`src/rtl/conv_pkg.sv`:
```
// Shared types and constants for the 3x3 convolution window feeder.
// Holds the FSM state encoding and the tap-to-bus packing helper.
package conv_pkg;

  localparam int DATA_W      = 8;
  localparam int OFM_W       = 21;
  localparam int KERNEL_TAPS = 9;
  localparam int BUS_W       = DATA_W * KERNEL_TAPS;

  typedef enum logic [2:0] {
    ST_LOAD_W = 3'd0,
    ST_LOAD_P = 3'd1,
    ST_ISSUE  = 3'd2,
    ST_WAIT   = 3'd3,
    ST_EMIT   = 3'd4
  } state_e;

  typedef logic [KERNEL_TAPS-1:0][DATA_W-1:0] taps_t;

  // Tap k lands in bits [8k+7:8k]; tap 0 is IFM_1 / weight 1.
  function automatic logic [BUS_W-1:0] pack_taps(input taps_t taps);
    logic [BUS_W-1:0] bus;
    bus = '0;
    for (int k = 0; k < KERNEL_TAPS; k++) begin
      bus[k*DATA_W +: DATA_W] = taps[k];
    end
    return bus;
  endfunction

endpackage

```
`src/rtl/conv_frame_buffer.sv`:
```
// IMG_W x IMG_W pixel store written in raster order, with a combinational 3x3 window read.
// A pixel being written in the same cycle is forwarded so the final beat can appear in window (0,0).
module conv_frame_buffer
  import conv_pkg::*;
#(
  parameter int IMG_W = 8,
  localparam int AW   = $clog2(IMG_W * IMG_W),
  localparam int CW   = $clog2(IMG_W)
) (
  input  logic              clk,
  input  logic              we_i,
  input  logic [AW-1:0]     waddr_i,
  input  logic [DATA_W-1:0] wdata_i,
  input  logic [CW-1:0]     row_i,
  input  logic [CW-1:0]     col_i,
  output logic [BUS_W-1:0]  window_o
);

  logic [DATA_W-1:0] mem_q [IMG_W*IMG_W];
  logic [AW-1:0]     rd_addr_s;
  taps_t             taps_s;

  // Pixel storage; intentionally not reset so a restart only rewinds the counters.
  always_ff @(posedge clk) begin
    if (we_i) begin
      mem_q[waddr_i] <= wdata_i;
    end
  end

  // Gather the 3x3 neighbourhood rooted at (row_i, col_i).
  always_comb begin
    taps_s    = '0;
    rd_addr_s = '0;
    for (int i = 0; i < 3; i++) begin
      for (int j = 0; j < 3; j++) begin
        rd_addr_s = AW'((int'(row_i) + i) * IMG_W + int'(col_i) + j);
        if (we_i && (rd_addr_s == waddr_i)) begin
          taps_s[3*i+j] = wdata_i;
        end else begin
          taps_s[3*i+j] = mem_q[rd_addr_s];
        end
      end
    end
  end

  assign window_o = pack_taps(taps_s);

endmodule

```
`src/rtl/conv_window_feeder.sv`:
```
// Loads 9 weights and an IMG_W x IMG_W frame, then issues every valid 3x3 window to the
// convolution unit one at a time and forwards each 21-bit result in issue order.
module conv_window_feeder
  import conv_pkg::*;
#(
  parameter int IMG_W = 8
) (
  input  logic              clk,
  input  logic              rst_n,
  input  logic              s_valid_i,
  input  logic [DATA_W-1:0] s_data_i,
  output logic              s_ready_o,
  output logic              conv_in_valid_o,
  output logic [BUS_W-1:0]  conv_ifm_o,
  output logic [BUS_W-1:0]  conv_wgt_o,
  input  logic              conv_out_valid_i,
  input  logic [OFM_W-1:0]  conv_ofm_i,
  output logic              res_valid_o,
  output logic [OFM_W-1:0]  res_data_o,
  output logic              res_last_o,
  output logic              busy_o
);

  localparam int AW = $clog2(IMG_W * IMG_W);
  localparam int CW = $clog2(IMG_W);
  localparam logic [CW-1:0] LAST_RC  = CW'(IMG_W - 3);
  localparam logic [AW-1:0] LAST_PIX = AW'(IMG_W * IMG_W - 1);
  localparam logic [AW-1:0] LAST_WGT = AW'(KERNEL_TAPS - 1);

  state_e             state_q;
  taps_t              wgt_q;
  logic [AW-1:0]      load_cnt_q;
  logic [CW-1:0]      row_q, col_q, row_d, col_d;
  logic               s_ready_q, conv_in_valid_q, res_valid_q, res_last_q, busy_q;
  logic [BUS_W-1:0]   conv_ifm_q, conv_wgt_q;
  logic [OFM_W-1:0]   res_data_q;
  logic               accept_s, pix_we_s, last_win_s;
  logic [BUS_W-1:0]   window_s;

  // Handshake decode and next window position; the buffer is read at the next position.
  always_comb begin
    accept_s   = s_valid_i && s_ready_q;
    pix_we_s   = accept_s && (state_q == ST_LOAD_P);
    last_win_s = (row_q == LAST_RC) && (col_q == LAST_RC);
    row_d      = row_q;
    col_d      = col_q;
    if (state_q == ST_EMIT) begin
      if (col_q == LAST_RC) begin
        col_d = '0;
        row_d = last_win_s ? '0 : row_q + CW'(1);
      end else begin
        col_d = col_q + CW'(1);
      end
    end else begin
      col_d = col_q;
    end
  end

  conv_frame_buffer #(.IMG_W(IMG_W)) u_frame_buffer (
    .clk      (clk),
    .we_i     (pix_we_s),
    .waddr_i  (load_cnt_q),
    .wdata_i  (s_data_i),
    .row_i    (row_d),
    .col_i    (col_d),
    .window_o (window_s)
  );

  // Main control FSM with all outputs registered.
  always_ff @(posedge clk or negedge rst_n) begin
    if (!rst_n) begin
      state_q         <= ST_LOAD_W;
      wgt_q           <= '0;
      load_cnt_q      <= '0;
      row_q           <= '0;
      col_q           <= '0;
      s_ready_q       <= 1'b1;
      conv_in_valid_q <= 1'b0;
      conv_ifm_q      <= '0;
      conv_wgt_q      <= '0;
      res_valid_q     <= 1'b0;
      res_data_q      <= '0;
      res_last_q      <= 1'b0;
      busy_q          <= 1'b0;
    end else begin
      conv_in_valid_q <= 1'b0;
      res_valid_q     <= 1'b0;
      res_last_q      <= 1'b0;
      case (state_q)
        ST_LOAD_W: begin
          if (accept_s) begin
            // Shift in from the top so the first beat ends up as weight 1.
            wgt_q <= {s_data_i, wgt_q[KERNEL_TAPS-1:1]};
            if (load_cnt_q == LAST_WGT) begin
              load_cnt_q <= '0;
              state_q    <= ST_LOAD_P;
            end else begin
              load_cnt_q <= load_cnt_q + AW'(1);
            end
          end
        end
        ST_LOAD_P: begin
          if (accept_s) begin
            if (load_cnt_q == LAST_PIX) begin
              load_cnt_q      <= '0;
              state_q         <= ST_ISSUE;
              s_ready_q       <= 1'b0;
              busy_q          <= 1'b1;
              conv_in_valid_q <= 1'b1;
              conv_ifm_q      <= window_s;
              conv_wgt_q      <= pack_taps(wgt_q);
            end else begin
              load_cnt_q <= load_cnt_q + AW'(1);
            end
          end
        end
        ST_ISSUE: begin
          state_q <= ST_WAIT;
        end
        ST_WAIT: begin
          if (conv_out_valid_i) begin
            res_data_q  <= conv_ofm_i;
            res_valid_q <= 1'b1;
            res_last_q  <= last_win_s;
            state_q     <= ST_EMIT;
          end
        end
        ST_EMIT: begin
          row_q <= row_d;
          col_q <= col_d;
          if (last_win_s) begin
            state_q   <= ST_LOAD_W;
            s_ready_q <= 1'b1;
            busy_q    <= 1'b0;
          end else begin
            state_q         <= ST_ISSUE;
            conv_in_valid_q <= 1'b1;
            conv_ifm_q      <= window_s;
            conv_wgt_q      <= pack_taps(wgt_q);
          end
        end
        default: begin
          state_q   <= ST_LOAD_W;
          s_ready_q <= 1'b1;
          busy_q    <= 1'b0;
        end
      endcase
    end
  end

  assign s_ready_o       = s_ready_q;
  assign conv_in_valid_o = conv_in_valid_q;
  assign conv_ifm_o      = conv_ifm_q;
  assign conv_wgt_o      = conv_wgt_q;
  assign res_valid_o     = res_valid_q;
  assign res_data_o      = res_data_q;
  assign res_last_o      = res_last_q;
  assign busy_o          = busy_q;

endmodule

```
`config.mk`:
```
export PLATFORM = ihp-sg13g2
export DESIGN_NAME = conv_window_feeder
export DESIGN_NICKNAME = d
export VERILOG_FILES = /design/src/rtl/conv_pkg.sv /design/src/rtl/conv_frame_buffer.sv /design/src/rtl/conv_window_feeder.sv
export SDC_FILE = /design/constraint.sdc
export NUM_CORES = 2
export LEC_CHECK = 0
export ABC_AREA = 1
export BUFFER_PORTS_ARGS = -buffer_cell sg13g2_buf_4
export CAP_MARGIN = 20
export CORE_MARGIN = 18
export CORE_UTILIZATION = 56
export DETAILED_ROUTE_END_ITERATION = 12
export PLACE_DENSITY = 0.78
export SKIP_CTS_REPAIR_TIMING = 1
export SYNTH_ARGS = -nofsm -noshare
export SYNTH_HDL_FRONTEND = slang
export SYNTH_SLANG_ARGS = --single-unit
```
`constraint.sdc`:
```
create_clock -name clk -period 1.8 [get_ports clk]
set_input_delay 0.36 -clock clk [delete_from_list [all_inputs] [get_ports clk]]
set_output_delay 0.36 -clock clk [all_outputs]
set_load 0.01 [all_outputs]
```
==> flow_summary.yaml <==
run_status:
  status: "complete, but fails checks"
  violations: "fanout limit, setup timing"
drt:
  via_per_inst: 6.629
  ant_nets: 0
  wl_um: 278800
  drc_errors: 0
  dr_total_vias: 54980
  post_drt_wl_per_cell_um: 33.62
  initialDrtViolationCount: 6418
  drt_pass1_iterations: 5
global_route:
  grt-ovfl-total: 0
  grt_pass1_vias: 49530
  grt_antenna_before_repair: 0
  grt_max_degree: 17
  grt_util_all_layers_pct: 18.49
  grt_pass1_wl_um: 387100
pwr:
  pwr-share-comb_pct: 43.1
  peakVddDrop_uv: 33160
  p_int_mw: 57.28
  pwr-share-clk_pct: 18.2
  switchingPower_mw: 30.47
  power_frac_seq_pct: 38.7
  p_per_area_mw_per_mm2: 785.2
  leakage_nw: 3461
  switching_share_pct: 34.73
setup_path:
  reg2reg_from: "state_q[1]"
  start_kind: "register"
  crit_required_ns: 2.06
  crit_type: "register to register"
  crit_fanout: 5
  crit_path_end_kind: "register"
  r2r_slack_ns: -0.61
  startpoint: "state_q[1]"
  cp.arrival_ns: 2.68
min_path:
  min-delay-start: "conv_ofm_i[0]"
  hold_path_class: "input port to register"
die:
  start_util_pct: 56.38
  rows: 103
  core-area_mm2: 0.1523
  io-pin-count: 203
  nWellTaps: 0
  die-area_mm2: 0.1828
  fp.dieW_um: 427.6
  fp.dieH_um: 427.6
sta:
  period_share_pct: 133.9
  fin_skew_ns: 0.03698
  fmax_ghz: 0.4149
  finalSetupViolCount: 74
  hold_viol: 0
  setup_ws_ns: -0.6104
  finalMaxSlewViolations: 0
  post-route-min-period_ns: 2.410
  relSlewSlack_pct: 82.36
  tightest_slew_ns: 0.4422
  drv_fanout: 1
  rsz0062_at_grt: "yes"
yosys:
  yosysWarnings: 1
  synth-seq-cells: 769
  ys_types: 33
  synth.avg_cell_area_um2: 13.37
  yosysTopAreaCellShare_pct: 43.87
  ys.flop_type: "dfrbpq_1"
  yosys-top-cells-area: "dfrbpq_1, nand2_1, o21ai_1"
  synth_seq_area_share_pct: 43.87
  ys_top_cells_by_count: "nand2_1, o21ai_1, dfrbpq_1"
  yosysMostFrequentCell: "nand2_1"
  syn_area_mm2: 0.08587
  yosys.area.top_type: "dfrbpq_1"
  synth_cells: 6421
finish:
  nets: 8312
  area_growth_pct: 30.14
  drive_gt1_share_pct: 17.76
  antenna_cells: 0
  final_util_pct: 73.37
  final_cells: 8294
flow_run:
  drv_cap: 0
placed_design:
  post-place-ws_ns: -0.8258
  port_buffers: 202
  gp_congestion: 0.7979
  dpl.cell_count: 8063
  dpl.hpwl_um: 216600
clocking:
  insertion_delay_ns: 0.38
  max-clock-path-buffers: 3
  cts_made_buffers: 114
  clk_pin_slew_worst_paths_ns: 0.03
  cts_tree: "built"
  cts_sinks: 769
  root_buffer: "buf_16"
  cts_htree_levels: 4
-- power groups by stage --
stage	Combinational [mW]	Sequential (mW)	Clock (mW)
floorplan	16.7	33.0	0
global placement	32.0	33.7	0
detailed placement	32.8	33.9	0
CTS	33.3	33.8	15.8
global route	39.6	34.3	16.4
finish	37.8	34.0	15.9
-- cell families (layout without fill, tap and decap cells) --
logic type      count (synthesis)  in the layout  synth area share, %
compound gates               1482           1482                16.02
mux                            75             75                1.585
other cells                     1            512             0.008452
simple gates                 3121           3121                28.37
buf+inv                       945           2307                9.671
flops                         769            769                43.87
xor+xnor                       28             28               0.4733
-- worst max-delay path, cell delays in order (launching register included) --
cell and delay [ns]:
dfrbpq_2 0.19, nor2_2 0.08, nand3_1 0.13, buf_2 0.12
nand2_2 0.07, buf_8 0.10, inv_1 0.05, buf_2 0.10
buf_8 0.11, buf_16 0.09, buf_1 0.12, a21oi_1 0.16
nand2_1 0.12, nand2_1 0.08, nand2_1 0.11, nand3_1 0.10
nand3_1 0.15, a21oi_2 0.15, nor2_2 0.09, buf_2 0.09
nor2b_1 0.06, nor2b_1 0.03
-- registers in the layout, indices dropped and copies added (netlist names), 3 cells and up --
name / count
col_q: 3
conv_ifm_o: 72
conv_wgt_o: 72
load_cnt_q: 6
res_data_o: 21
row_q: 3
state_q: 3
u_frame_buffer.mem_q: 512
wgt_q: 72
-- cells in the final DEF (no fill, tap or decap), types with 164 or more instances in the layout --
master	n
buf_8	197
dfrbpq_1	767
nand2_2	164
nand2_1	1715
tiehi	512
a21oi_1	351
buf_4	450
nand3_1	492
o21ai_1	924
nor2_1	375
buf_2	276
inv_1	333
buf_1	866
-- per-stage QoR --
| step | TNS [ns] | area, um^2 | total power, mW | hold slack (ns) |
|---|---|---|---|---|
| CTS | -55.56 | 107900 | 82.89 | 0.09247 |
| floorplan | -0.1794 | 89600 | 49.71 | 0.2660 |
| detailed placement | -54.77 | 102000 | 66.67 | 0.2790 |
| global placement | -32.29 | 101900 | 65.68 | 0.2762 |
| global route | -53.61 | 111800 | 90.39 | 0.0002436 |
| finish | -35.77 | 111800 | 87.75 | 0.1843 |
-- layout make-up --
class	instances	area, um^2
Clock buffer	130	5897
Clock inverter	1	5.443
Fill cell	6547	40550
Inverter	359	2068
Multi-Input combinational cell	4706	41210
Sequential cell	769	37680
Tie cell	512	3716
Timing Repair Buffer	1817	21180
-- worst paths after layout --
kind                                                to  cells after the start
min                                      res_data_o[0]                      2
min reg2reg                u_frame_buffer.mem_q[22][4]                      2
max reg2reg                             conv_ifm_o[38]                     21
max in group asynchronous                    wgt_q[67]                      4
max                                     conv_ifm_o[38]                     21
min in group asynchronous               conv_wgt_o[43]                      2
-- layer usage --
metal   up-vias  wire length [um]  global-route usage [%]
Metal1    24880                 -                       -
Metal2    25080            111100                   40.47
Metal3     4566            123800                   30.75
Metal4      451             38100                   3.103
Metal5        -              5870                  0.7094
Note: power is estimated with default switching activity, not from simulation.
